The PDK used here is ASAP7 with modified .lib files: the timing, capacitance and power values were changed, while the .lef, .gds and wire RC files are unchanged. All results below are for the modified .lib, and differ from what the original PDK gives.

===== config.mk =====
export PLATFORM = asap7
export DESIGN_NAME = qam_demapper_param
export DESIGN_NICKNAME = d
export VERILOG_FILES = /design/src/rtl/qam_demapper_pkg.sv /design/src/rtl/qam_axis_slicer.sv /design/src/rtl/qam_demapper_param.sv
export SDC_FILE = /design/constraint.sdc
export NUM_CORES = 1
export LEC_CHECK = 0
export BUFFER_PORTS_ARGS = -buffer_cell BUFx2_ASAP7_75t_R
export CORE_AREA = 1 1 15.5 15.7
export CORNER = TC
export CTS_CLUSTER_SIZE = 14
export DETAILED_ROUTE_END_ITERATION = 12
export DIE_AREA = 0 0 16.5 16.7
export HOLD_SLACK_MARGIN = 2.0
export SLEW_MARGIN = 20
export SYNTH_ARGS = -nofsm -noshare
export SYNTH_HDL_FRONTEND = slang
export SYNTH_SLANG_ARGS = --single-unit
export TC_NLDM_LIB_FILES = /design/modified/asap7sc7p5t_AO_RVT_TT_nldm_211120.lib /design/modified/asap7sc7p5t_INVBUF_RVT_TT_nldm_220122.lib /design/modified/asap7sc7p5t_OA_RVT_TT_nldm_211120.lib /design/modified/asap7sc7p5t_SIMPLE_RVT_TT_nldm_211120.lib /design/modified/asap7sc7p5t_SEQ_RVT_TT_nldm_220123.lib

===== constraint.sdc =====
# times in ps, capacitances in fF
create_clock -name sclk -period 885 [get_ports sclk]
set_input_delay 88.5 -clock sclk [delete_from_list [all_inputs] [get_ports sclk]]
set_output_delay 88.5 -clock sclk [all_outputs]
set_load 0.5 [all_outputs]

===== src/rtl/qam_demapper_pkg.sv =====
// Shared encodings and helpers for the parametrised QAM demapper.
package qam_demapper_pkg;

  typedef enum logic [1:0] {
    MODE_QPSK  = 2'b00,
    MODE_16QAM = 2'b01,
    MODE_64QAM = 2'b10,
    MODE_RSVD  = 2'b11
  } mode_t;

  typedef enum logic [1:0] {
    ST_IDLE = 2'b00,
    ST_CAL  = 2'b01,
    ST_RUN  = 2'b10
  } state_t;

  // Widest symbol word: two axes of 3 bits (64QAM).
  localparam int SYM_BITS_MAX = 6;

  // Bits per axis k; the reserved mode falls back to QPSK.
  function automatic logic [1:0] bits_per_axis(input logic [1:0] mode);
    case (mode_t'(mode))
      MODE_16QAM: return 2'd2;
      MODE_64QAM: return 2'd3;
      default:    return 2'd1;
    endcase
  endfunction

  // Binary level index to Gray code.
  function automatic logic [2:0] gray(input logic [2:0] idx);
    return idx ^ (idx >> 1);
  endfunction

endpackage


===== src/rtl/qam_axis_slicer.sv =====
// One-axis hard slicer: offset removal, saturation, level decision, Gray encode.
module qam_axis_slicer
  import qam_demapper_pkg::*;
#(
  parameter int W         = 8,
  parameter int UNIT_LOG2 = 4
) (
  input  logic signed [W-1:0] x,
  input  logic signed [W-1:0] off,
  input  logic        [1:0]   k,
  output logic        [2:0]   g
);

  logic signed [W:0]   diff;
  logic signed [W-1:0] cs;
  logic signed [W-1:0] lvl;
  logic signed [W+1:0] half;
  logic signed [W+1:0] top;
  logic signed [W+1:0] idx_s;
  logic        [2:0]   idx;

  // Subtract offset at W+1 bits, saturate, floor-divide by 2U and clamp to M levels.
  always_comb begin
    diff = (W+1)'(x) - (W+1)'(off);
    if (diff[W] != diff[W-1]) begin
      cs = diff[W] ? {1'b1, {(W-1){1'b0}}} : {1'b0, {(W-1){1'b1}}};
    end else begin
      cs = diff[W-1:0];
    end
    lvl = cs >>> (UNIT_LOG2 + 1);
    case (k)
      2'd2: begin half = (W+2)'(2); top = (W+2)'(3); end
      2'd3: begin half = (W+2)'(4); top = (W+2)'(7); end
      default: begin half = (W+2)'(1); top = (W+2)'(1); end
    endcase
    idx_s = (W+2)'(lvl) + half;
    if (idx_s[W+1]) begin
      idx = 3'd0;
    end else if (idx_s > top) begin
      idx = top[2:0];
    end else begin
      idx = idx_s[2:0];
    end
    g = gray(idx);
  end

endmodule


===== src/rtl/qam_demapper_param.sv =====
// Mode-selectable QAM demapper with DC-offset calibration and gapless serial output.
module qam_demapper_param
  import qam_demapper_pkg::*;
#(
  parameter int W         = 8,
  parameter int UNIT_LOG2 = 4,
  parameter int CAL_LOG2  = 4
) (
  input  logic                sclk,
  input  logic                rst,
  input  logic                en,
  input  logic                cal,
  input  logic [1:0]          mode,
  input  logic                in_valid,
  input  logic signed [W-1:0] I_in,
  input  logic signed [W-1:0] Q_in,
  output logic                in_ready,
  output logic                data_out,
  output logic                data_valid,
  output logic                sym_start,
  output logic                cal_done
);

  localparam int AW = W + CAL_LOG2;
  localparam logic [CAL_LOG2:0] CAL_LAST = (CAL_LOG2+1)'(2**CAL_LOG2 - 1);

  state_t state, state_nx;

  logic signed [AW-1:0]     acc_i, acc_q;
  logic signed [AW-1:0]     sum_i, sum_q;
  logic signed [AW-1:0]     avg_i, avg_q;
  logic        [CAL_LOG2:0] cal_cnt;
  logic signed [W-1:0]      off_i, off_q;

  logic [SYM_BITS_MAX-1:0] sh, word;
  logic [2:0]              cnt;
  logic [1:0]              k_in;
  logic [2:0]              g_i, g_q;
  logic                    accept, cal_last;

  assign accept     = in_valid && in_ready;
  assign cal_last   = (cal_cnt == CAL_LAST);
  assign k_in       = bits_per_axis(mode);
  assign data_out   = sh[SYM_BITS_MAX-1];
  assign data_valid = (cnt != 3'd0);
  assign sum_i      = acc_i + AW'(I_in);
  assign sum_q      = acc_q + AW'(Q_in);
  assign avg_i      = sum_i >>> CAL_LOG2;
  assign avg_q      = sum_q >>> CAL_LOG2;

  qam_axis_slicer #(.W(W), .UNIT_LOG2(UNIT_LOG2)) u_slice_i (
    .x(I_in), .off(off_i), .k(k_in), .g(g_i)
  );

  qam_axis_slicer #(.W(W), .UNIT_LOG2(UNIT_LOG2)) u_slice_q (
    .x(Q_in), .off(off_q), .k(k_in), .g(g_q)
  );

  // Left-align the {g_I, g_Q} word so the shifter always emits from its MSB.
  always_comb begin
    word = '0;
    case (k_in)
      2'd3:    word = {g_i, g_q};
      2'd2:    word = {g_i[1:0], g_q[1:0], 2'b00};
      default: word = {g_i[0], g_q[0], 4'b0000};
    endcase
  end

  // State register.
  always_ff @(posedge sclk or posedge rst) begin
    if (rst) state <= ST_IDLE;
    else     state <= state_nx;
  end

  // Next state and ready; RUN accepts while the shifter is empty or on its last bit.
  always_comb begin
    state_nx = state;
    in_ready = 1'b0;
    case (state)
      ST_IDLE: begin
        if (cal)     state_nx = ST_CAL;
        else if (en) state_nx = ST_RUN;
      end
      ST_CAL: begin
        in_ready = 1'b1;
        if (in_valid && cal_last) state_nx = ST_IDLE;
      end
      ST_RUN: begin
        in_ready = en && (cnt <= 3'd1);
        if (!en && cnt == 3'd0) state_nx = ST_IDLE;
      end
      default: state_nx = ST_IDLE;
    endcase
  end

  // Calibration accumulators; the last sample's sum is averaged directly into the offsets.
  always_ff @(posedge sclk or posedge rst) begin
    if (rst) begin
      acc_i    <= '0;
      acc_q    <= '0;
      cal_cnt  <= '0;
      off_i    <= '0;
      off_q    <= '0;
      cal_done <= 1'b0;
    end else begin
      cal_done <= 1'b0;
      if (state == ST_CAL && accept) begin
        if (cal_last) begin
          off_i    <= avg_i[W-1:0];
          off_q    <= avg_q[W-1:0];
          acc_i    <= '0;
          acc_q    <= '0;
          cal_cnt  <= '0;
          cal_done <= 1'b1;
        end else begin
          acc_i   <= sum_i;
          acc_q   <= sum_q;
          cal_cnt <= cal_cnt + 1'b1;
        end
      end
    end
  end

  // Output shifter: load on acceptance in RUN, otherwise shift while bits remain.
  always_ff @(posedge sclk or posedge rst) begin
    if (rst) begin
      sh        <= '0;
      cnt       <= '0;
      sym_start <= 1'b0;
    end else if (state == ST_RUN && accept) begin
      sh        <= word;
      cnt       <= {k_in, 1'b0};
      sym_start <= 1'b1;
    end else if (cnt != 3'd0) begin
      sh        <= sh << 1;
      cnt       <= cnt - 3'd1;
      sym_start <= 1'b0;
    end
  end

endmodule

===== asap7_excerpts/config.mk =====
# From asap7/config.mk (excerpt)
# The design's config.mk overrides what is set with ?=.
export DONT_USE_CELLS          = *x1p*_ASAP7* *xp*_ASAP7*
export DONT_USE_CELLS          += SDF* ICG*
export MIN_ROUTING_LAYER       ?= M2
export MIN_CLK_ROUTING_LAYER   ?= M4
export MAX_ROUTING_LAYER       ?= M7

===== asap7_excerpts/tech.lef =====
# From asap7/lef/asap7_tech_1x_201209.lef (excerpt)
LAYER M2
  TYPE ROUTING ;
  DIRECTION HORIZONTAL ;
  WIDTH 0.018 ;
  PITCH 0.045 0.036 ;
END M2
LAYER M3
  TYPE ROUTING ;
  DIRECTION VERTICAL ;
  PITCH 0.036 ;
  WIDTH 0.018 ;
END M3
LAYER M4
  TYPE ROUTING ;
  DIRECTION HORIZONTAL ;
  PITCH 0.048 ;
  WIDTH 0.024 ;
END M4
LAYER M5
  TYPE ROUTING ;
  DIRECTION VERTICAL ;
  PITCH 0.048 ;
  WIDTH 0.024 ;
END M5
LAYER M6
  TYPE ROUTING ;
  DIRECTION HORIZONTAL ;
  PITCH 0.064 ;
  WIDTH 0.032 ;
END M6
LAYER M7
  TYPE ROUTING ;
  DIRECTION VERTICAL ;
  PITCH 0.064 ;
  WIDTH 0.032 ;
  TYPE ROUTING ;
  DIRECTION VERTICAL ;
END M7
# From asap7/lef/asap7sc7p5t_28_R_1x_220121a.lef (excerpt)
SITE asap7sc7p5t
  CLASS CORE ;
  SIZE 0.054 BY 0.270 ;
END asap7sc7p5t

===== asap7_excerpts/setRC.tcl =====
# From asap7/setRC.tcl (excerpt)
# Resistance in kohm and capacitance in fF, per um of wire. Final timing uses extracted values instead.
set_layer_rc -layer M2 -resistance 4.62311E-02 -capacitance 1.84542E-01
set_layer_rc -layer M3 -resistance 3.63251E-02 -capacitance 1.53955E-01
set_layer_rc -layer M4 -resistance 2.03083E-02 -capacitance 1.89434E-01
set_layer_rc -layer M5 -resistance 1.93005E-02 -capacitance 1.71593E-01
set_layer_rc -layer M6 -resistance 1.18619E-02 -capacitance 1.76146E-01
set_layer_rc -layer M7 -resistance 1.25311E-02 -capacitance 1.47030E-01
set_wire_rc -signal -resistance 3.23151E-02 -capacitance 1.73323E-01
set_wire_rc -clock -resistance 5.13971E-02 -capacitance 1.44549E-01

===== asap7_excerpts/modified/cells.lib =====
/* modified .lib (not the original values) */
/* An excerpt, not the whole library; the values are the modified ones that the flow read. It holds,
   for a selection of cell families, the type with the most total area after synthesis (run 1). Some
   cells of the worst setup path after layout (run 1) are included. Some of that path's arcs have
   their delay table, with only the index points near the path's slews and loads. Of an arc's
   conditions, only those that set its delay on the path are kept. Further tables are examples, with
   their first few index points only. All files have the units and conditions of the first.
   Everything else is left out. */
/* /design/modified/asap7sc7p5t_AO_RVT_TT_nldm_211120.lib (modified) */
library (asap7sc7p5t_AO_RVT_TT_nldm_211120) {
  delay_model : table_lookup;
  capacitive_load_unit (1,ff);
  leakage_power_unit : "1pW";
  time_unit : "1ps";
  voltage_unit : "1V";
  input_threshold_pct_fall : 50;
  input_threshold_pct_rise : 50;
  nom_voltage : 0.7;
  output_threshold_pct_fall : 50;
  output_threshold_pct_rise : 50;
  slew_lower_threshold_pct_fall : 10;
  slew_lower_threshold_pct_rise : 10;
  slew_upper_threshold_pct_fall : 90;
  slew_upper_threshold_pct_rise : 90;
  lu_table_template (delay_template_7x7_x1) {
    variable_1 : input_net_transition;
    variable_2 : total_output_net_capacitance;
  }
  power_lut_template (power_template_7x7_x1) {
    variable_1 : input_transition_time;
    variable_2 : total_output_net_capacitance;
  }
  cell (AO21x1_ASAP7_75t_R) {
    area : 0.08748;
    leakage_power () {
      value : 298.479;
    }
    pin (Y) {
      direction : output;
      function : "(A1 * A2) + (B)";
      internal_power () {
        related_pin : "B";
        when : "(!A1 * !A2)";
        rise_power (power_template_7x7_x1) {
          index_1 ("5, 10, 20");
          index_2 ("0.72, 1.44");
          values ( \
            "0.0798469, 0.0830495", \
            "0.0765605, 0.0795822", \
            "0.0733404, 0.0758872" \
          );
        }
      }
    }
    pin (A1) {
      direction : input;
      capacitance : 0.533784;
      rise_capacitance : 0.533784;
      fall_capacitance : 0.52558;
    }
    pin (A2) {
      direction : input;
      capacitance : 0.547219;
      rise_capacitance : 0.547219;
      fall_capacitance : 0.546826;
    }
    pin (B) {
      direction : input;
      capacitance : 0.547908;
      rise_capacitance : 0.54193;
      fall_capacitance : 0.547908;
    }
  }
  cell (AO22x1_ASAP7_75t_R) {
    area : 0.13122;
    pin (Y) {
      direction : output;
      function : "(A1 * A2) + (B1 * B2)";
      timing () {
        related_pin : "B2";
        timing_sense : positive_unate;
        timing_type : combinational;
        when : "(!A1 * A2 * B1)";
        cell_fall (delay_template_7x7_x1) {
          index_1 ("40, 80, 160");
          index_2 ("0.72, 1.44");
          values ( \
            "34.4244, 37.735", \
            "43.1223, 46.6013", \
            "55.1387, 58.9317" \
          );
        }
      }
    }
    pin (A1) {
      direction : input;
      capacitance : 0.358355;
      rise_capacitance : 0.358355;
      fall_capacitance : 0.357827;
    }
    pin (A2) {
      direction : input;
      capacitance : 0.392233;
      rise_capacitance : 0.388089;
      fall_capacitance : 0.392233;
    }
    pin (B1) {
      direction : input;
      capacitance : 0.381055;
      rise_capacitance : 0.381055;
      fall_capacitance : 0.375925;
    }
    pin (B2) {
      direction : input;
      capacitance : 0.406504;
      rise_capacitance : 0.406504;
      fall_capacitance : 0.406309;
    }
  }
}
/* /design/modified/asap7sc7p5t_INVBUF_RVT_TT_nldm_220122.lib (modified) */
library (asap7sc7p5t_INVBUF_RVT_TT_nldm_211120) {
  lu_table_template (delay_template_7x7_x1) {
    variable_1 : input_net_transition;
    variable_2 : total_output_net_capacitance;
  }
  cell (BUFx2_ASAP7_75t_R) {
    area : 0.0729;
    leakage_power () {
      value : 207.368;
    }
    pin (Y) {
      direction : output;
      function : "A";
      timing () {
        related_pin : "A";
        timing_sense : positive_unate;
        timing_type : combinational;
        cell_rise (delay_template_7x7_x1) {
          index_1 ("5, 10, 20");
          index_2 ("1.44, 2.88, 5.76");
          values ( \
            "18.6816, 22.3392, 28.9302", \
            "20.6426, 24.2234, 30.9352", \
            "24.2064, 27.8114, 34.3733" \
          );
        }
      }
    }
    pin (A) {
      direction : input;
      capacitance : 0.550307;
      rise_capacitance : 0.550307;
      fall_capacitance : 0.550257;
    }
  }
  cell (INVx1_ASAP7_75t_R) {
    area : 0.04374;
    leakage_power () {
      value : 80.3193;
    }
    pin (Y) {
      direction : output;
      function : "!A";
      timing () {
        related_pin : "A";
        timing_sense : negative_unate;
        timing_type : combinational;
        cell_fall (delay_template_7x7_x1) {
          index_1 ("10, 20");
          index_2 ("0.72, 1.44");
          values ( \
            "8.48432, 11.1756", \
            "11.1167, 14.7117" \
          );
        }
      }
    }
    pin (A) {
      direction : input;
      capacitance : 0.576533;
      rise_capacitance : 0.576533;
      fall_capacitance : 0.576272;
    }
  }
}
/* /design/modified/asap7sc7p5t_OA_RVT_TT_nldm_211120.lib (modified) */
library (asap7sc7p5t_OA_RVT_TT_nldm_211120) {
  lu_table_template (delay_template_7x7_x1) {
    variable_1 : input_net_transition;
    variable_2 : total_output_net_capacitance;
  }
  cell (OA211x2_ASAP7_75t_R) {
    area : 0.11664;
    pin (Y) {
      direction : output;
      function : "(A1 * B * C) + (A2 * B * C)";
      timing () {
        related_pin : "A2";
        timing_sense : positive_unate;
        timing_type : combinational;
        cell_fall (delay_template_7x7_x1) {
          index_1 ("5, 10, 20");
          index_2 ("1.44, 2.88");
          values ( \
            "49.2302, 55.424", \
            "51.3037, 57.4791", \
            "55.8379, 62.0064" \
          );
        }
      }
    }
    pin (A1) {
      direction : input;
      capacitance : 0.361188;
      rise_capacitance : 0.357511;
      fall_capacitance : 0.361188;
    }
    pin (A2) {
      direction : input;
      capacitance : 0.382512;
      rise_capacitance : 0.382322;
      fall_capacitance : 0.382512;
    }
    pin (B) {
      direction : input;
      capacitance : 0.291421;
      rise_capacitance : 0.291421;
      fall_capacitance : 0.286786;
    }
    pin (C) {
      direction : input;
      capacitance : 0.299296;
      rise_capacitance : 0.299296;
      fall_capacitance : 0.292933;
    }
  }
  cell (OA21x2_ASAP7_75t_R) {
    area : 0.10206;
    leakage_power () {
      value : 487.232;
    }
    pin (Y) {
      direction : output;
      function : "(A1 * B) + (A2 * B)";
    }
    pin (A1) {
      direction : input;
      capacitance : 0.410466;
      rise_capacitance : 0.404887;
      fall_capacitance : 0.410466;
    }
    pin (A2) {
      direction : input;
      capacitance : 0.432819;
      rise_capacitance : 0.432104;
      fall_capacitance : 0.432819;
    }
    pin (B) {
      direction : input;
      capacitance : 0.423764;
      rise_capacitance : 0.423764;
      fall_capacitance : 0.418182;
    }
  }
}
/* /design/modified/asap7sc7p5t_SIMPLE_RVT_TT_nldm_211120.lib (modified) */
library (asap7sc7p5t_SIMPLE_RVT_TT_nldm_211120) {
  lu_table_template (delay_template_7x7_x1) {
    variable_1 : input_net_transition;
    variable_2 : total_output_net_capacitance;
  }
  power_lut_template (power_template_7x7_x1) {
    variable_1 : input_transition_time;
    variable_2 : total_output_net_capacitance;
  }
  cell (AND3x1_ASAP7_75t_R) {
    area : 0.08748;
    leakage_power () {
      value : 143.079;
    }
    pin (Y) {
      direction : output;
      function : "(A * B * C)";
    }
    pin (A) {
      direction : input;
      capacitance : 0.536677;
      rise_capacitance : 0.536083;
      fall_capacitance : 0.536677;
    }
    pin (B) {
      direction : input;
      capacitance : 0.503244;
      rise_capacitance : 0.503244;
      fall_capacitance : 0.492402;
    }
    pin (C) {
      direction : input;
      capacitance : 0.502584;
      rise_capacitance : 0.502584;
      fall_capacitance : 0.490742;
    }
  }
  cell (AND5x1_ASAP7_75t_R) {
    area : 0.11664;
    pin (Y) {
      direction : output;
      function : "(A * B * C * D * E)";
      timing () {
        related_pin : "B";
        timing_sense : positive_unate;
        timing_type : combinational;
        cell_fall (delay_template_7x7_x1) {
          index_1 ("10, 20");
          index_2 ("5.76, 11.52");
          values ( \
            "34.1972, 51.0791", \
            "37.5602, 54.4493" \
          );
        }
      }
    }
    pin (A) {
      direction : input;
      capacitance : 0.469063;
      rise_capacitance : 0.467324;
      fall_capacitance : 0.469063;
    }
    pin (B) {
      direction : input;
      capacitance : 0.425572;
      rise_capacitance : 0.425572;
      fall_capacitance : 0.415852;
    }
    pin (C) {
      direction : input;
      capacitance : 0.424728;
      rise_capacitance : 0.424728;
      fall_capacitance : 0.413946;
    }
    pin (D) {
      direction : input;
      capacitance : 0.426037;
      rise_capacitance : 0.426037;
      fall_capacitance : 0.414293;
    }
    pin (E) {
      direction : input;
      capacitance : 0.459572;
      rise_capacitance : 0.459572;
      fall_capacitance : 0.446915;
    }
  }
  cell (FAx1_ASAP7_75t_R) {
    area : 0.20412;
    leakage_power () {
      value : 322.527;
    }
    pin (CON) {
      direction : output;
      function : "(!A * !B) + (!A * !CI) + (!B * !CI)";
    }
    pin (SN) {
      direction : output;
      function : "(A * B * !CI) + (A * !B * CI) + (!A * B * CI) + (!A * !B * !CI)";
      timing () {
        related_pin : "CI";
        timing_sense : positive_unate;
        timing_type : combinational;
        when : "(A * !B)";
        cell_rise (delay_template_7x7_x1) {
          index_1 ("10, 20");
          index_2 ("1.44, 2.88, 5.76");
          values ( \
            "74.4978, 113.625, 191.536", \
            "79.2679, 118.242, 196.642" \
          );
        }
      }
    }
    pin (A) {
      direction : input;
      capacitance : 1.35195;
      rise_capacitance : 1.34923;
      fall_capacitance : 1.35195;
    }
    pin (B) {
      direction : input;
      capacitance : 1.47757;
      rise_capacitance : 1.47694;
      fall_capacitance : 1.47757;
    }
    pin (CI) {
      direction : input;
      capacitance : 1.1059;
      rise_capacitance : 1.1043;
      fall_capacitance : 1.1059;
    }
  }
  cell (NAND2x1_ASAP7_75t_R) {
    area : 0.08748;
    leakage_power () {
      value : 238.125;
    }
    pin (Y) {
      direction : output;
      function : "(!A) + (!B)";
      timing () {
        related_pin : "A";
        timing_sense : negative_unate;
        timing_type : combinational;
        cell_rise (delay_template_7x7_x1) {
          index_1 ("5, 10");
          index_2 ("0.72, 1.44");
          values ( \
            "11.7261, 15.0757", \
            "13.6645, 17.124" \
          );
        }
      }
    }
    pin (A) {
      direction : input;
      capacitance : 0.752539;
      rise_capacitance : 0.752539;
      fall_capacitance : 0.725018;
    }
    pin (B) {
      direction : input;
      capacitance : 0.752652;
      rise_capacitance : 0.751521;
      fall_capacitance : 0.752652;
    }
  }
  cell (NOR2x1_ASAP7_75t_R) {
    area : 0.08748;
    leakage_power () {
      value : 127.197;
    }
    pin (Y) {
      direction : output;
      function : "(!A * !B)";
      timing () {
        related_pin : "A";
        timing_sense : negative_unate;
        timing_type : combinational;
        cell_rise (delay_template_7x7_x1) {
          index_1 ("5, 10, 20");
          index_2 ("0.72, 1.44");
          values ( \
            "9.4011, 12.243", \
            "10.9242, 13.7885", \
            "13.3423, 16.5296" \
          );
        }
      }
    }
    pin (A) {
      direction : input;
      capacitance : 0.811102;
      rise_capacitance : 0.780632;
      fall_capacitance : 0.811102;
    }
    pin (B) {
      direction : input;
      capacitance : 0.823916;
      rise_capacitance : 0.823916;
      fall_capacitance : 0.821915;
    }
  }
  cell (OR3x1_ASAP7_75t_R) {
    area : 0.08748;
    leakage_power () {
      value : 146.204;
    }
    pin (Y) {
      direction : output;
      function : "(A) + (B) + (C)";
      timing () {
        related_pin : "C";
        timing_sense : positive_unate;
        timing_type : combinational;
        cell_fall (delay_template_7x7_x1) {
          index_1 ("5, 10, 20");
          index_2 ("0.72, 1.44");
          values ( \
            "28.7994, 32.4818", \
            "29.9462, 33.6509", \
            "32.0974, 35.7969" \
          );
        }
      }
    }
    pin (A) {
      direction : input;
      capacitance : 0.473207;
      rise_capacitance : 0.473207;
      fall_capacitance : 0.47153;
    }
    pin (B) {
      direction : input;
      capacitance : 0.44245;
      rise_capacitance : 0.433394;
      fall_capacitance : 0.44245;
    }
    pin (C) {
      direction : input;
      capacitance : 0.442678;
      rise_capacitance : 0.432778;
      fall_capacitance : 0.442678;
    }
  }
  cell (TIEHIx1_ASAP7_75t_R) {
    area : 0.04374;
    leakage_power () {
      value : 2.08686;
    }
    pin (H) {
      direction : output;
      function : "1";
    }
  }
  cell (XNOR2x2_ASAP7_75t_R) {
    area : 0.16038;
    leakage_power () {
      value : 527.478;
    }
    pin (Y) {
      direction : output;
      function : "(A * B) + (!A * !B)";
      timing () {
        related_pin : "A";
        timing_sense : positive_unate;
        timing_type : combinational;
        when : "B";
        cell_rise (delay_template_7x7_x1) {
          index_1 ("5, 10");
          index_2 ("1.44, 2.88, 5.76");
          values ( \
            "28.6004, 33.4272, 41.7162", \
            "30.1084, 34.9345, 43.2252" \
          );
        }
      }
      internal_power () {
        related_pin : "B";
        when : "!A";
        rise_power (power_template_7x7_x1) {
          index_1 ("5, 10");
          index_2 ("1.44, 2.88, 5.76");
          values ( \
            "0.519072, 0.527381, 0.535545", \
            "0.514876, 0.52284, 0.530705" \
          );
        }
      }
    }
    pin (A) {
      direction : input;
      capacitance : 0.807304;
      rise_capacitance : 0.803766;
      fall_capacitance : 0.807304;
    }
    pin (B) {
      direction : input;
      capacitance : 0.780489;
      rise_capacitance : 0.780489;
      fall_capacitance : 0.693689;
    }
  }
}
/* /design/modified/asap7sc7p5t_SEQ_RVT_TT_nldm_220123.lib (modified) */
library (asap7sc7p5t_SEQ_RVT_TT_nldm_220123) {
  lu_table_template (delay_template_7x7) {
    variable_1 : input_net_transition;
    variable_2 : total_output_net_capacitance;
  }
  power_lut_template (passive_power_template_7x1) {
    variable_1 : input_transition_time;
  }
  cell (DFFASRHQNx1_ASAP7_75t_R) {
    area : 0.37908;
    leakage_power () {
      value : 623.279;
    }
    pin (QN) {
      direction : output;
      function : "IQN";
      timing () {
        related_pin : "CLK";
        timing_sense : non_unate;
        timing_type : rising_edge;
        cell_fall (delay_template_7x7) {
          index_1 ("10, 20, 40");
          index_2 ("2.88, 5.76");
          values ( \
            "66.877, 79.9033", \
            "70.137, 83.1656", \
            "75.6347, 88.6671" \
          );
        }
      }
    }
    pin (CLK) {
      direction : input;
      capacitance : 0.444383;
      rise_capacitance : 0.444383;
      fall_capacitance : 0.442652;
      internal_power () {
        when : "(!D * !RESETN * !SETN * !QN)";
        rise_power (passive_power_template_7x1) {
          index_1 ("5, 10, 20");
          values ( \
            "0.323087, 0.319571, 0.313666" \
          );
        }
      }
    }
    pin (D) {
      direction : input;
      capacitance : 0.539212;
      rise_capacitance : 0.539212;
      fall_capacitance : 0.536405;
    }
    pin (RESETN) {
      direction : input;
      capacitance : 0.710198;
      rise_capacitance : 0.710198;
      fall_capacitance : 0.707831;
    }
    pin (SETN) {
      direction : input;
      capacitance : 1.03627;
      rise_capacitance : 1.03415;
      fall_capacitance : 1.03627;
    }
    ff (IQN,IQNN) {
      clear : "!SETN";
      clocked_on : "CLK";
      next_state : "!D";
      preset : "!RESETN";
    }
  }
}

# results with the modified .lib
---- Word level (Yosys, flattened, before mapping) ----
Index checks and enable logic that the tools add are counted.
word-level totals
  word-level logic and storage cells ...... 77
  output and inout port bits .............. 5
  register bits ........................... 58
  bits of input ports ..................... 23
cells by class
  equal/unequal tests ..................... 12
  bitwise logic cells ..................... 2
  add/subtract/negate cells ............... 8
  $lt $le $gt $ge ......................... 3
  muxes and demuxes ....................... 29
  reduce and logical (&&, ||, !) cells .... 13
operators with widths
  operator             count
  $mux 8               4
  $add 12x8->12        2
  $mux 12              2
  $mux 3               6
  $sub 8x8->9          2
  $mux 6               2
  $pmux 3 s2           2
  $pmux 6 s2           1
  $add 3x4->5          2
  $gt 10x10->1         1
  $gt 10x4->1          1
  $eq 2x2->1 const B   4
  $mux 2               4
  $logic_and 1x1->1    6
  $pmux 2 s3           1
  $xor 3x2->3          2
  $add 5x1->5 const B  1
  $eq 5x4->1 const B   1
  $mux 5               1
  $eq 2x1->1 const B   2
  $mux 1               4
  $ne 2x2->1 const B   2
  $pmux 2 s2           1
  $le 3x1->1 const B   1
  other kinds (11)     12

---- Longest topological paths before layout ----
Gate-level depths: netlist (run 1).
  word-level depth ........................ 11
  gate-level depth with buffers ........... 20
  depth with buffers taken out ............ 18

---- Hierarchy ----
A second synthesis (run 1) with hierarchy kept.
second synthesis, totals
  cell total of the unflattened synthesis .. 592
  area total of the unflattened synthesis .. 75.539 um^2
modules (own cells, without submodules)
  module              area an instance (um^2)  times used  cells each  sequential area each (um^2)
  qam_demapper_param  63.700                   1           480         21.987
  qam_axis_slicer     5.919                    2           56          0.000

---- Worst setup path after synthesis (run 1) ----
Ideal clock, no wire load.
  path kind ............................... input -> register
  start ................................... in I_in[1]
  end ..................................... reg sh[4]
  stages on the path ...................... 15
  setup time .............................. 7.9 ps
  path slack .............................. 83.0 ps
  buffers on the path ..................... 0
  data required time ...................... 877.1 ps
  data arrival time ....................... 794.2 ps
  cells stage by stage .................... OA22x2 > OA31x2 > MAJx2 > OAI21x1 > AOI21x1 > FAx1 > AND2x2 > AO21x1 > FAx1 > INVx1 > OA21x2 > OA21x2 > AOI22x1 > OA211x2 > OA31x2
on the way
  word-level cells in the longest chain between the ends .. 10
  elaborated cells on any way between the ends .. 11
  classes of those cells .................. 2 x add/sub; 1 x order compare; 1 x eq/ne; 6 x mux; 1 x bitwise
ends and longest elaborated chain
  item                                  line                                          text
  start, declared                       qam_demapper_param.sv:15                      input logic signed [W-1:0] I_in,
  $sub 8x8->9 (*)                       qam_axis_slicer.sv:24                         diff = (W+1)'(x) - (W+1)'(off);
  $mux 8 or $ne 1x1->1 (tied branches)  qam_axis_slicer.sv:26, qam_axis_slicer.sv:25
  $mux 8 (*)                            qam_axis_slicer.sv:25                         if (diff[W] != diff[W-1]) begin
  $add 3x4->5 (*)                       qam_axis_slicer.sv:36                         idx_s = (W+2)'(lvl) + half;
  $gt 10x10->1                          qam_axis_slicer.sv:39                         end else if (idx_s > top) begin
  $mux 3                                qam_axis_slicer.sv:39
  $mux 3 (*)                            qam_axis_slicer.sv:37                         if (idx_s[W+1]) begin
  $xor 3x2->3 (*)                       qam_demapper_pkg.sv:31                        return idx ^ (idx >> 1);
  $pmux 6 s2 (*)                        qam_demapper_param.sv:62                      case (k_in)
  $mux 6 (*)                            qam_demapper_param.sv:130                     end else if (state == ST_RUN && accept) begin
  end signal, assigned                  qam_demapper_param.sv:131                     sh <= word;
  end signal, assigned                  qam_demapper_param.sv:135                     sh <= sh << 1;
  end, declared                         qam_demapper_param.sv:35                      logic [SYM_BITS_MAX-1:0] sh, word;
Every way passes the cells marked *; elsewhere a longest branch is shown, timed or not.
A chain may end at the register's enable or synchronous reset.

---- Worst setup path in the final report (run 1) ----
  start ................................... reg off_q[4]
  end ..................................... reg sh[4]
on the way
  word-level cells in the longest chain between the ends .. 10
  elaborated cells on any way between the ends .. 11
  classes of those cells .................. 2 x add/sub; 1 x order compare; 1 x eq/ne; 6 x mux; 1 x bitwise
ends and longest elaborated chain
  item                                  line                                          text
  start, declared                       qam_demapper_param.sv:33                      logic signed [W-1:0] off_i, off_q;
  start signal, assigned                qam_demapper_param.sv:110                     off_q <= avg_q[W-1:0];
  $sub 8x8->9 (*)                       qam_axis_slicer.sv:24
  $mux 8 or $ne 1x1->1 (tied branches)  qam_axis_slicer.sv:26, qam_axis_slicer.sv:25
  $mux 8 (*)                            qam_axis_slicer.sv:25
  $add 3x4->5 (*)                       qam_axis_slicer.sv:36
  $gt 10x4->1                           qam_axis_slicer.sv:39
  $mux 3                                qam_axis_slicer.sv:39
  $mux 3 (*)                            qam_axis_slicer.sv:37
  $xor 3x2->3 (*)                       qam_demapper_pkg.sv:31
  $pmux 6 s2 (*)                        qam_demapper_param.sv:62
  $mux 6 (*)                            qam_demapper_param.sv:130
Marks and branches as above.

---- Use of the excerpt's cells after synthesis (run 1) ----
instances and area
  cell                           count  area of all instances (um^2)
  DFFASRHQNx1                    58     21.987
  XNOR2x2                        25     4.010
  AO21x1                         31     2.712
  INVx1                          61     2.668
  FAx1                           13     2.654
  OA21x2                         21     2.143
  AND3x1                         24     2.100
  NAND2x1                        23     2.012
  OR3x1                          19     1.662
  BUFx2                          17     1.239
  AO22x1                         8      1.050
  NOR2x1                         11     0.962
  OA211x2                        7      0.816
  AND5x1                         2      0.233
  TIEHIx1                        1      0.044
  types not in the excerpt (24)  120    15.513
  all cells                      441    61.805

---- Worst setup path after layout (run 1), arc by arc ----
Loads are pin plus wire capacitance. Wire resistance can move a delay away from a plain table lookup.
start of the path
  path kind ............................... register -> register
  launch clock arrival .................... 69.1 ps
arc by arc
  cell         pins       transitions   wire delay to the input (ps)  slew at the input (ps)  fanout  load capacitance (fF)  arc delay (ps)  output arrival (ps)
  DFFASRHQNx1  CLK -> QN  rise -> fall  0.0                           23.0                    6       3.69                   74.4            143.5
  AO22x1       B2 -> Y    fall -> fall  0.5                           43.5                    2       1.44                   38.5            182.4
  AO221x1      C -> Y     fall -> fall  0.1                           16.5                    3       1.65                   36.6            219.1
  AND5x1       B -> Y     fall -> fall  0.1                           19.1                    3       1.53                   24.8            244.0
  OR3x1        C -> Y     fall -> fall  0.1                           13.2                    1       0.89                   31.5            275.6
  MAJx2        C -> Y     fall -> fall  0.1                           13.4                    1       0.60                   42.3            317.9
  INVx1        A -> Y     fall -> rise  0.0                           15.1                    1       1.21                   13.6            331.5
  FAx1         CI -> SN   rise -> rise  0.1                           16.4                    4       2.30                   100.5           432.1
  OR2x2        B -> Y     rise -> rise  0.2                           117.3                   5       3.41                   47.1            479.3
  OA21x2       B -> Y     rise -> rise  0.2                           22.8                    1       0.62                   37.0            516.5
  INVx1        A -> Y     rise -> fall  0.0                           13.7                    1       1.21                   11.5            528.0
  FAx1         CI -> CON  fall -> rise  0.1                           12.9                    6       3.35                   64.1            592.2
  FAx1         CON -> SN  rise -> fall  0.0                           119.1                   3       1.58                   55.6            647.8
  OA211x2      C -> Y     fall -> fall  0.1                           78.4                    1       0.99                   97.1            745.0
  AO31x2       B -> Y     fall -> fall  0.1                           24.1                    2       1.28                   25.3            770.3
  OA211x2      A2 -> Y    fall -> fall  0.1                           8.9                     1       0.71                   47.7            818.2
  OA31x2       A2 -> Y    fall -> fall  0.0                           20.2                    1       0.58                   39.8            858.0
at the end point
  data arrival time ....................... 858.1 ps
  data required time ...................... 947.3 ps
  path slack .............................. 89.3 ps

# results with the modified .lib
==> impl_metrics.json, run 1 <==
{
  "diodes": 0,
  "die_x_um": 16.5,
  "clock-sinks": 58,
  "place_congestion": 0.548,
  "io_pins": 28,
  "rr_worst_depth": 15,
  "cp-end-kind": "register",
  "rsz0062_at_grt": "false",
  "track_usage_pct": 5.39,
  "maxSlewViolCount": 0,
  "cp.arrival_ps": 858,
  "portBuffers": 27,
  "worstPathMaxFanout": 6,
  "ys_types": 39,
  "fmax_ghz": 1.26,
  "vias_per_cell": 6.65,
  "grt_max_degree": 59,
  "synth_cells": 441,
  "fin_setup_tns_ps": 0,
  "grt_pass1_vias": 3912,
  "startpoint": "off_q[4]",
  "clk_pin_slew_ps": 23,
  "grt_first_pass_wirelength_um": 1920,
  "start_kind": "register",
  "m4_wirelength_um": 93,
  "cts_resized": 0,
  "worst_slew_pin_slew_ps": 217,
  "max_cap_violations": 0,
  "hpwl_um": 880,
  "whs_path_depth": 1,
  "m2_length_um": 482,
  "die_area_um2": 276,
  "overflow": 0,
  "hold_buffers": 0,
  "core.rowCount": 54,
  "worstSetupPathType": "register to register",
  "cts_tree": "built",
  "htreeDepth": 3,
  "crit_path_end": "sh[4]",
  "async_flop_share_pct": 100,
  "syn_avg_cell_area_um2": 0.140,
  "cts_made_buffers": 9,
  "cp.required_ps": 947,
  "finalHoldViolations": 0,
  "min_path_type": "register to register",
  "coreArea_um2": 211,
  "peakVddDrop_uv": 1330,
  "drive_gt1_share_pct": 30.4,
  "cts_buffer_depth": 2,
  "routed.top_layer": "M5",
  "dr_total_vias": 4215,
  "layout_min_cycle_time_ps": 796,
  "ant_nets": 0,
  "ys.flop_type": "DFFASRHQNx1",
  "clk_latency_ps": 69,
  "area_delta_synth_final_pct": 13.4,
  "die_y_um": 16.7,
  "power_density_nw_per_um2": 7530,
  "setup_violations": 0,
  "ys_seq_area_share_pct": 35.6,
  "finalCritPeriodShare_pct": 89.9,
  "mappedNetlistArea_um2": 61.8,
  "drtPass1Iterations": 3,
  "start_util_pct": 29.3,
  "yosysWarnings": 1,
  "p_total_w": 0.000528,
  "skew_ps": 4.76,
  "post-cts-setup-buffer-count": 0,
  "max_slew_margin_pct": 32.3,
  "rrSetupSlack_ps": 89,
  "status": "finished, final reports clean",
  "drcViolationCount": 0,
  "detail_route.iter0.violations": 67,
  "m3RoutedLength_um": 583,
  "routedWlPerCell_um": 1.87,
  "synth-seq-cells": 58,
  "clockRootBuffer": "BUFx4",
  "p_leak_nw": 89.2,
  "final_net_count": 557,
  "detail_route.wirelength_um": 1180,
  "reg2reg_to": "sh[4]",
  "reg2reg_from": "off_q[4]"
}
==> cells in the mapped netlist (2+ instances only) <==
| master | number | area (um^2) |
|---|---|---|
| XOR2x2 | 8 | 1.28 |
| AO211x2 | 3 | 0.700 |
| DFFASRHQNx1 | 58 | 22.0 |
| AND2x2 | 16 | 1.40 |
| AO22x1 | 8 | 1.05 |
| AND5x1 | 2 | 0.233 |
| OAI22x1 | 7 | 1.02 |
| AO21x1 | 31 | 2.71 |
| OA211x2 | 7 | 0.816 |
| OA31x2 | 2 | 0.437 |
| INVx1 | 61 | 2.67 |
| NOR2x1 | 11 | 0.962 |
| AO32x1 | 3 | 0.350 |
| OR4x1 | 9 | 0.919 |
| AOI211x1 | 2 | 0.350 |
| AOI21x1 | 10 | 1.17 |
| AO31x2 | 5 | 1.17 |
| FAx1 | 13 | 2.65 |
| AND4x1 | 6 | 0.612 |
| OA21x2 | 21 | 2.14 |
| AND3x1 | 24 | 2.10 |
| XNOR2x2 | 25 | 4.01 |
| OAI21x1 | 11 | 1.28 |
| XNOR2x1 | 2 | 0.350 |
| AO221x1 | 5 | 0.729 |
| OR2x2 | 9 | 0.787 |
| OR3x1 | 19 | 1.66 |
| NAND2x1 | 23 | 2.01 |
| MAJx2 | 14 | 1.84 |
| BUFx2 | 17 | 1.24 |
==> worst min path at each step <==
stage                     startpoint  slack [ps]  endpoint
final                       off_i[0]          54  off_i[0]
after detailed placement    off_i[0]          56  off_i[0]
after global routing         I_in[0]          52  acc_i[0]
after floorplan             off_i[0]          53  off_i[0]
after global placement      off_q[0]          56  off_q[0]
after CTS                    I_in[0]          54  acc_i[0]
==> metrics by stage <==
step | instance area [um^2] | setup slack (ps) | hold slack [ps] | instances | utilization (%)
floorplan | 64.3 | 83.0 | 52.9 | 498 | -
detailed placement | 68.3 | 51.2 | 56.0 | 618 | 32.4
global route | 70.1 | 52.8 | 52.3 | 634 | 33.2
global placement | 68.3 | 84.9 | 55.9 | 618 | 32.4
CTS | 70.1 | 84.0 | 53.8 | 634 | 33.2
finish | 70.1 | 89.3 | 54.4 | 634 | 33.2
==> metal layers <==
metal  vias up  global-route usage (%)
M3         183                    10.5
M6           0                       0
M7           -                       0
M2        2421                    12.7
M1        1587                       -
M4          24                    1.88
M5           0                    1.33
==> registers in the layout, indices dropped and copies added, names as in the netlist <==
| name | cells |
|---|---|
| cnt | 3 |
| sh | 6 |
| acc_i | 12 |
| cal_done | 1 |
| off_q | 8 |
| state | 2 |
| off_i | 8 |
| cal_cnt | 5 |
| sym_start | 1 |
| acc_q | 12 |
==> final cells by class <==
type                    count  area [um^2]
tie cells                  58         2.54
multi-input cells         302         35.7
repair buffers             30         2.23
fillers                   963          141
inverters                  62         2.74
flip-flops and latches     58         22.0
well taps                 108         3.15
clock inverters             3        0.233
clock buffers              13         1.57
==> layout by cell type (no fill, tap or decap), types with 5 or more instances in the layout <==
cell type | Yosys | final
OR4x1 | 9 | 9
INVx1 | 61 | 60
AO21x1 | 31 | 31
AND2x2 | 16 | 16
TIEHIx1 | 1 | 58
BUFx4 | 0 | 9
NAND2x1 | 23 | 23
BUFx2 | 17 | 28
NOR2x1 | 11 | 11
AO221x1 | 5 | 5
XNOR2x2 | 25 | 25
FAx1 | 13 | 13
OAI21x1 | 11 | 11
AO31x2 | 5 | 5
AND3x1 | 24 | 24
AO22x1 | 8 | 8
XOR2x2 | 8 | 8
OAI22x1 | 7 | 7
OR3x1 | 19 | 19
MAJx2 | 14 | 14
OR2x2 | 9 | 9
DFFASRHQNx1 | 58 | 58
AND4x1 | 6 | 6
OA21x2 | 21 | 21
AOI21x1 | 10 | 10
OA211x2 | 7 | 7
==> cells by family (layout without fill, tap and decap cells) <==
logic type / after synthesis / after routing / synth area share [%]
AOI/OAI and AO/OA: 119 / 119 / 23.5
xor gates and xnor gates: 35 / 35 / 9.13
adders and majority gates: 27 / 27 / 7.27
buffers and inverters: 80 / 108 / 6.65
DFF: 58 / 58 / 35.6
other: 1 / 58 / 0.0708
and+or+nand+nor: 121 / 121 / 17.8
==> critical path: stages, from the launching register on <==
cell and delay, ps:
DFFASRHQNx1 74, AO22x1 38, AO221x1 37, AND5x1 25, OR3x1 31, MAJx2 42, INVx1 14, FAx1 100
OR2x2 47, OA21x2 37, INVx1 11, FAx1 120, OA211x2 97, AO31x2 25, OA211x2 48, OA31x2 40
==> power breakdown <==
part	switching (W)	internal, W	total [W]
clock	0.0000296	0.0000265	0.0000562
combinational	0.000136	0.000155	0.000291
sequential	0.0000318	0.000148	0.000180
total	0.000198	0.000330	0.000528
(Power assumes the default switching activity.)
==> run 2, diff against run 1 <==
--- a/config.mk
+++ b/config.mk
@@ -6,12 +6,13 @@
 export NUM_CORES = 1
 export LEC_CHECK = 0
 export BUFFER_PORTS_ARGS = -buffer_cell BUFx2_ASAP7_75t_R
-export CORE_AREA = 1 1 15.5 15.7
+export CORE_AREA = 1 1 14 17.4
 export CORNER = TC
 export CTS_CLUSTER_SIZE = 14
 export DETAILED_ROUTE_END_ITERATION = 12
-export DIE_AREA = 0 0 16.5 16.7
+export DIE_AREA = 0 0 15 18.4
 export HOLD_SLACK_MARGIN = 2.0
+export MAX_ROUTING_LAYER = M5
 export SLEW_MARGIN = 20
 export SYNTH_ARGS = -nofsm -noshare
 export SYNTH_HDL_FRONTEND = slang
# results with the modified .lib
==> impl_metrics.json, run 2 (synthesized netlist as in run 1, its figures left out) <==
{
  "place_congestion": 0.602,
  "area_delta_synth_final_pct": 13.8,
  "detail_route.iter0.violations": 113,
  "worstSetupPathType": "register to register",
  "detail_route.wirelength_um": 1170,
  "status": "finished, final reports clean",
  "portBuffers": 27,
  "layout_commonest_cell": "INVx1",
  "cp-end-kind": "register",
  "clockRootBuffer": "BUFx4",
  "worstPathMaxFanout": 6,
  "placedCellCount": 630,
  "mostFrequentLayoutCells": "INVx1, DFFASRHQNx1, TIEHIx1, AO21x1, BUFx2",
  "grt_max_degree": 59,
  "layoutNonFillerInstCount": 644,
  "maxSlewViolCount": 0,
  "overflow": 0,
  "dr_total_vias": 4146,
  "drive_gt1_share_pct": 30.2,
  "m2_length_um": 444,
  "peakVddDrop_uv": 1520,
  "rrSetupSlack_ps": 86,
  "htreeDepth": 3,
  "p_total_w": 0.000524,
  "layout_min_cycle_time_ps": 799,
  "clk_latency_ps": 70,
  "min_path_type": "register to register",
  "finalHoldViolations": 0,
  "routedWlPerCell_um": 1.82,
  "cp.required_ps": 946,
  "reg_top3": "acc_i (12), acc_q (12)",
  "power_density_nw_per_um2": 7450,
  "drtPass1Iterations": 3,
  "cts_resized": 0,
  "cts_tree": "built",
  "fmax_ghz": 1.25,
  "worst_slew_pin_slew_ps": 209,
  "max_slew_margin_pct": 34.6,
  "die_x_um": 15,
  "hpwl_um": 874,
  "fin_setup_tns_ps": 0,
  "holdWs_ps": 55.2,
  "cp.arrival_ps": 860,
  "m4_wirelength_um": 60,
  "setup_violations": 0,
  "ant_nets": 0,
  "rsz0062_at_grt": "false",
  "grt_pass1_vias": 4032,
  "cts_buffer_depth": 2,
  "diodes": 0,
  "vias_per_cell": 6.44,
  "hold_buffers": 0,
  "core.rowCount": 60,
  "post-cts-setup-buffer-count": 0,
  "m3RoutedLength_um": 620,
  "p_leak_nw": 88.9,
  "io_pins": 28,
  "final_net_count": 557,
  "coreArea_um2": 210,
  "die_area_um2": 276,
  "track_usage_pct": 6.97,
  "clock-sinks": 58,
  "drcViolationCount": 0,
  "max_cap_violations": 0,
  "clk_pin_slew_ps": 23,
  "grt_first_pass_wirelength_um": 1930,
  "finalCritPeriodShare_pct": 90.3,
  "skew_ps": 5.18,
  "start_util_pct": 29.4,
  "start_kind": "register",
  "die_y_um": 18.4,
  "cts_made_buffers": 9
}
[run 2: changes by cell type in the layout (fill, tap and decap cells not counted)]
cell	delta
INVx3	-2
[run 2: metrics by stage]
stage	cell area, um^2	util, %	setup WS (ps)
after floorplan	64.3	-	83.0
after global placement	68.7	32.7	86.0
after detailed placement	68.7	32.7	49.2
after CTS	70.3	33.5	83.6
after global routing	70.3	33.5	54.5
final	70.3	33.5	86.0
[run 2: area by class of cell]
cell class | count | area [um^2]
clock inverters | 1 | 0.0875
clock buffers | 13 | 1.57
well taps | 120 | 3.50
multi-input cells | 302 | 35.7
flip-flops and latches | 58 | 22.0
tie cells | 58 | 2.54
fillers | 1009 | 140
inverters | 62 | 2.74
repair buffers | 30 | 2.23
[run 2: routing by layer]
metal / GRT usage [%] / up-vias / part of all wire, %
M1: - / 1584 / -
M2: 11.4 / 2388 / 38
M3: 11.3 / 145 / 53
M4: 1.24 / 29 / 5.1
M5: 2.19 / 0 / 3.8
M6: - / 0 / 0
M7: - / - / 0
[run 2: worst paths after layout]
kind	start	endpoint	depth (start not counted)
setup / recovery	off_q[4]	sh[4]	15
hold / removal	off_i[0]	off_i[0]	1
setup reg to reg	off_q[4]	sh[4]	15
hold reg to reg	off_i[0]	off_i[0]	1
max in group asynchronous	rst	acc_q[7]	3
min in group asynchronous	rst	sh[0]	3
[run 2: worst max-delay path, cell delays in order (launching register included)]
cell and delay (ps):
DFFASRHQNx1 73, AO22x1 39, AO221x1 37, AND5x1 26
OR3x1 31, MAJx2 42, INVx1 13, FAx1 102
OR2x2 48, OA21x2 37, INVx1 11, FAx1 123
OA211x2 94, AO31x2 25, OA211x2 48, OA31x2 40
[run 2: power breakdown]
group / internal, W / total [W] / switching [W]
combinational: 0.000155 / 0.000291 / 0.000136
sequential: 0.000148 / 0.000181 / 0.0000321
clock: 0.0000253 / 0.0000530 / 0.0000276
total: 0.000329 / 0.000524 / 0.000195
==> run 3, diff against run 2 <==
--- a/config.mk
+++ b/config.mk
@@ -13,6 +13,7 @@
 export DIE_AREA = 0 0 15 18.4
 export HOLD_SLACK_MARGIN = 2.0
 export MAX_ROUTING_LAYER = M5
+export SETUP_SLACK_MARGIN = 20.0
 export SLEW_MARGIN = 20
 export SYNTH_ARGS = -nofsm -noshare
 export SYNTH_HDL_FRONTEND = slang
==> constraint.sdc (replaced) <==
# times in ps, capacitances in fF
create_clock -name sclk -period 885 [get_ports sclk]
set_input_delay 44.25 -clock sclk [delete_from_list [all_inputs] [get_ports sclk]]
set_output_delay 44.25 -clock sclk [all_outputs]
set_load 0.5 [all_outputs]
# results with the modified .lib
==> impl_metrics.json, run 3 (synthesized netlist as in run 1, its figures left out) <==
{
  "reg_top3": "acc_i (12), acc_q (12)",
  "htreeDepth": 3,
  "m4_wirelength_um": 65,
  "p_leak_nw": 89.0,
  "layoutNonFillerInstCount": 649,
  "fin_setup_tns_ps": 0,
  "rr_worst_depth": 16,
  "layout_commonest_cell": "INVx1",
  "utilization_pct": 33.6,
  "status": "finished, final reports clean",
  "die_x_um": 15,
  "hold_end": "acc_i[0]",
  "maxSlewViolCount": 0,
  "peakVddDrop_uv": 1400,
  "seq_area_um2": 22.0,
  "drive_gt1_share_pct": 30.8,
  "clock-sinks": 58,
  "place_congestion": 0.602,
  "drcViolationCount": 0,
  "reg2reg_from": "off_q[4]",
  "multi_input_area_um2": 35.7,
  "worstPathMaxFanout": 6,
  "max_slew_margin_pct": 32.0,
  "m3RoutedLength_um": 626,
  "m2_length_um": 449,
  "min_path_type": "input port to register",
  "detail_route.wirelength_um": 1180,
  "cp.required_ps": 947,
  "startpoint": "off_q[4]",
  "final_net_count": 560,
  "core.rowCount": 60,
  "layout_min_cycle_time_ps": 780,
  "grt_max_degree": 59,
  "drtPass1Iterations": 3,
  "max_cap_violations": 0,
  "detail_route.iter0.violations": 91,
  "whs_path_depth": 3,
  "fmax_ghz": 1.28,
  "cts_buffer_depth": 2,
  "clk_latency_ps": 70,
  "routedWlPerCell_um": 1.82,
  "setup_violations": 0,
  "min-delay-start": "I_in[0]",
  "hpwl_um": 882,
  "power_density_nw_per_um2": 7460,
  "finalHoldViolations": 0,
  "mostFrequentLayoutCells": "INVx1, DFFASRHQNx1, TIEHIx1, AO21x1, BUFx2",
  "grt_pass1_vias": 4034,
  "clockRootBuffer": "BUFx4",
  "portBuffers": 27,
  "diodes": 0,
  "io_pins": 28,
  "worst_slew_pin_slew_ps": 217,
  "overflow": 0,
  "start_kind": "register",
  "worstSetupPathType": "register to register",
  "finalCritPeriodShare_pct": 88.1,
  "vias_per_cell": 6.54,
  "cts_tree": "built",
  "die_area_um2": 276,
  "cts_made_buffers": 9,
  "track_usage_pct": 6.96,
  "skew_ps": 5.48,
  "rrSetupSlack_ps": 105,
  "cp-end-kind": "register",
  "clk_pin_slew_ps": 23,
  "grt_first_pass_wirelength_um": 1920,
  "rsz0062_at_grt": "false",
  "placedCellCount": 629,
  "area_delta_synth_final_pct": 14.1,
  "dr_total_vias": 4247,
  "coreArea_um2": 210,
  "reg2reg_to": "sh[4]",
  "die_y_um": 18.4,
  "ant_nets": 0,
  "start_util_pct": 29.4,
  "n_fill_cell": 971,
  "cp.arrival_ps": 842
}
[run 3: cell types whose count changed in the layout (fill, tap and decap cells not counted), sizes merged]
cell / change
BUF: +2
INV: +3
[run 3: cell type report]
type / instances / area share [%]
well taps: 120 / 4.96
tie cells: 58 / 3.60
repair buffers: 33 / 3.54
multi-input cells: 302 / 50.6
flip-flops and latches: 58 / 31.2
clock inverters: 4 / 0.434
clock buffers: 12 / 1.80
inverters: 62 / 3.89
[run 3: power by group]
group	leakage (nW)	switching, W	internal, W	total [W]
Combinational	64.6	0.000137	0.000157	0.000294
Sequential	21.6	0.0000322	0.000148	0.000181
Clock	2.83	0.0000296	0.0000215	0.0000511
Total	89.0	0.000199	0.000327	0.000526
[run 3: worst max-delay path by stage]
stage	end	slack (ps)	cells past startpoint
final	sh[4]	105	16
after global routing	sh[4]	71	16
after CTS	sh[4]	30	16
after detailed placement	sh[4]	28	15
after global placement	sh[4]	66	15
after floorplan	sh[4]	102	15
[run 3: worst max-delay path, cell delays in order, from the launching register on]
cell	delay (ps)
DFFASRHQNx1	73
AO22x1	38
AO221x1	38
AND5x1	26
OR3x1	31
MAJx2	42
INVx1	15
FAx1	77
BUFx3	36
AND2x2	19
OA21x2	32
INVx1	11
FAx1	124
OA211x2	97
AO31x2	25
OA211x2	48
OA31x2	40
[run 3: per-layer routing]
layer | global-route usage (%) | share of wire, %
M6 | - | 0
M3 | 11.4 | 53
M5 | 2.07 | 3.6
M7 | - | 0
M2 | 11.2 | 38
M4 | 1.21 | 5.5
[run 3: metrics by stage]
stage	total power (W)	cell area, um^2	hold slack, ps	worst slack (ps)
2_1_floorplan	0.000443	64.3	52.9	102
3_3_place_gp	0.000469	68.6	55.0	66.0
3_5_place_dp	0.000474	68.6	55.2	27.7
4_1_cts	0.000526	70.2	8.27	30.1
5_1_grt	0.000549	70.5	7.33	71.1
6_report	0.000526	70.5	10.5	105
[run 3: timing repair]
item | CTS | global route
hold buffers | 0 | 0
gates resized for setup | 0 | 0
setup buffers | 1 | 3
pin swaps | 0 | 1
setup endpoints to repair | 1 | 3
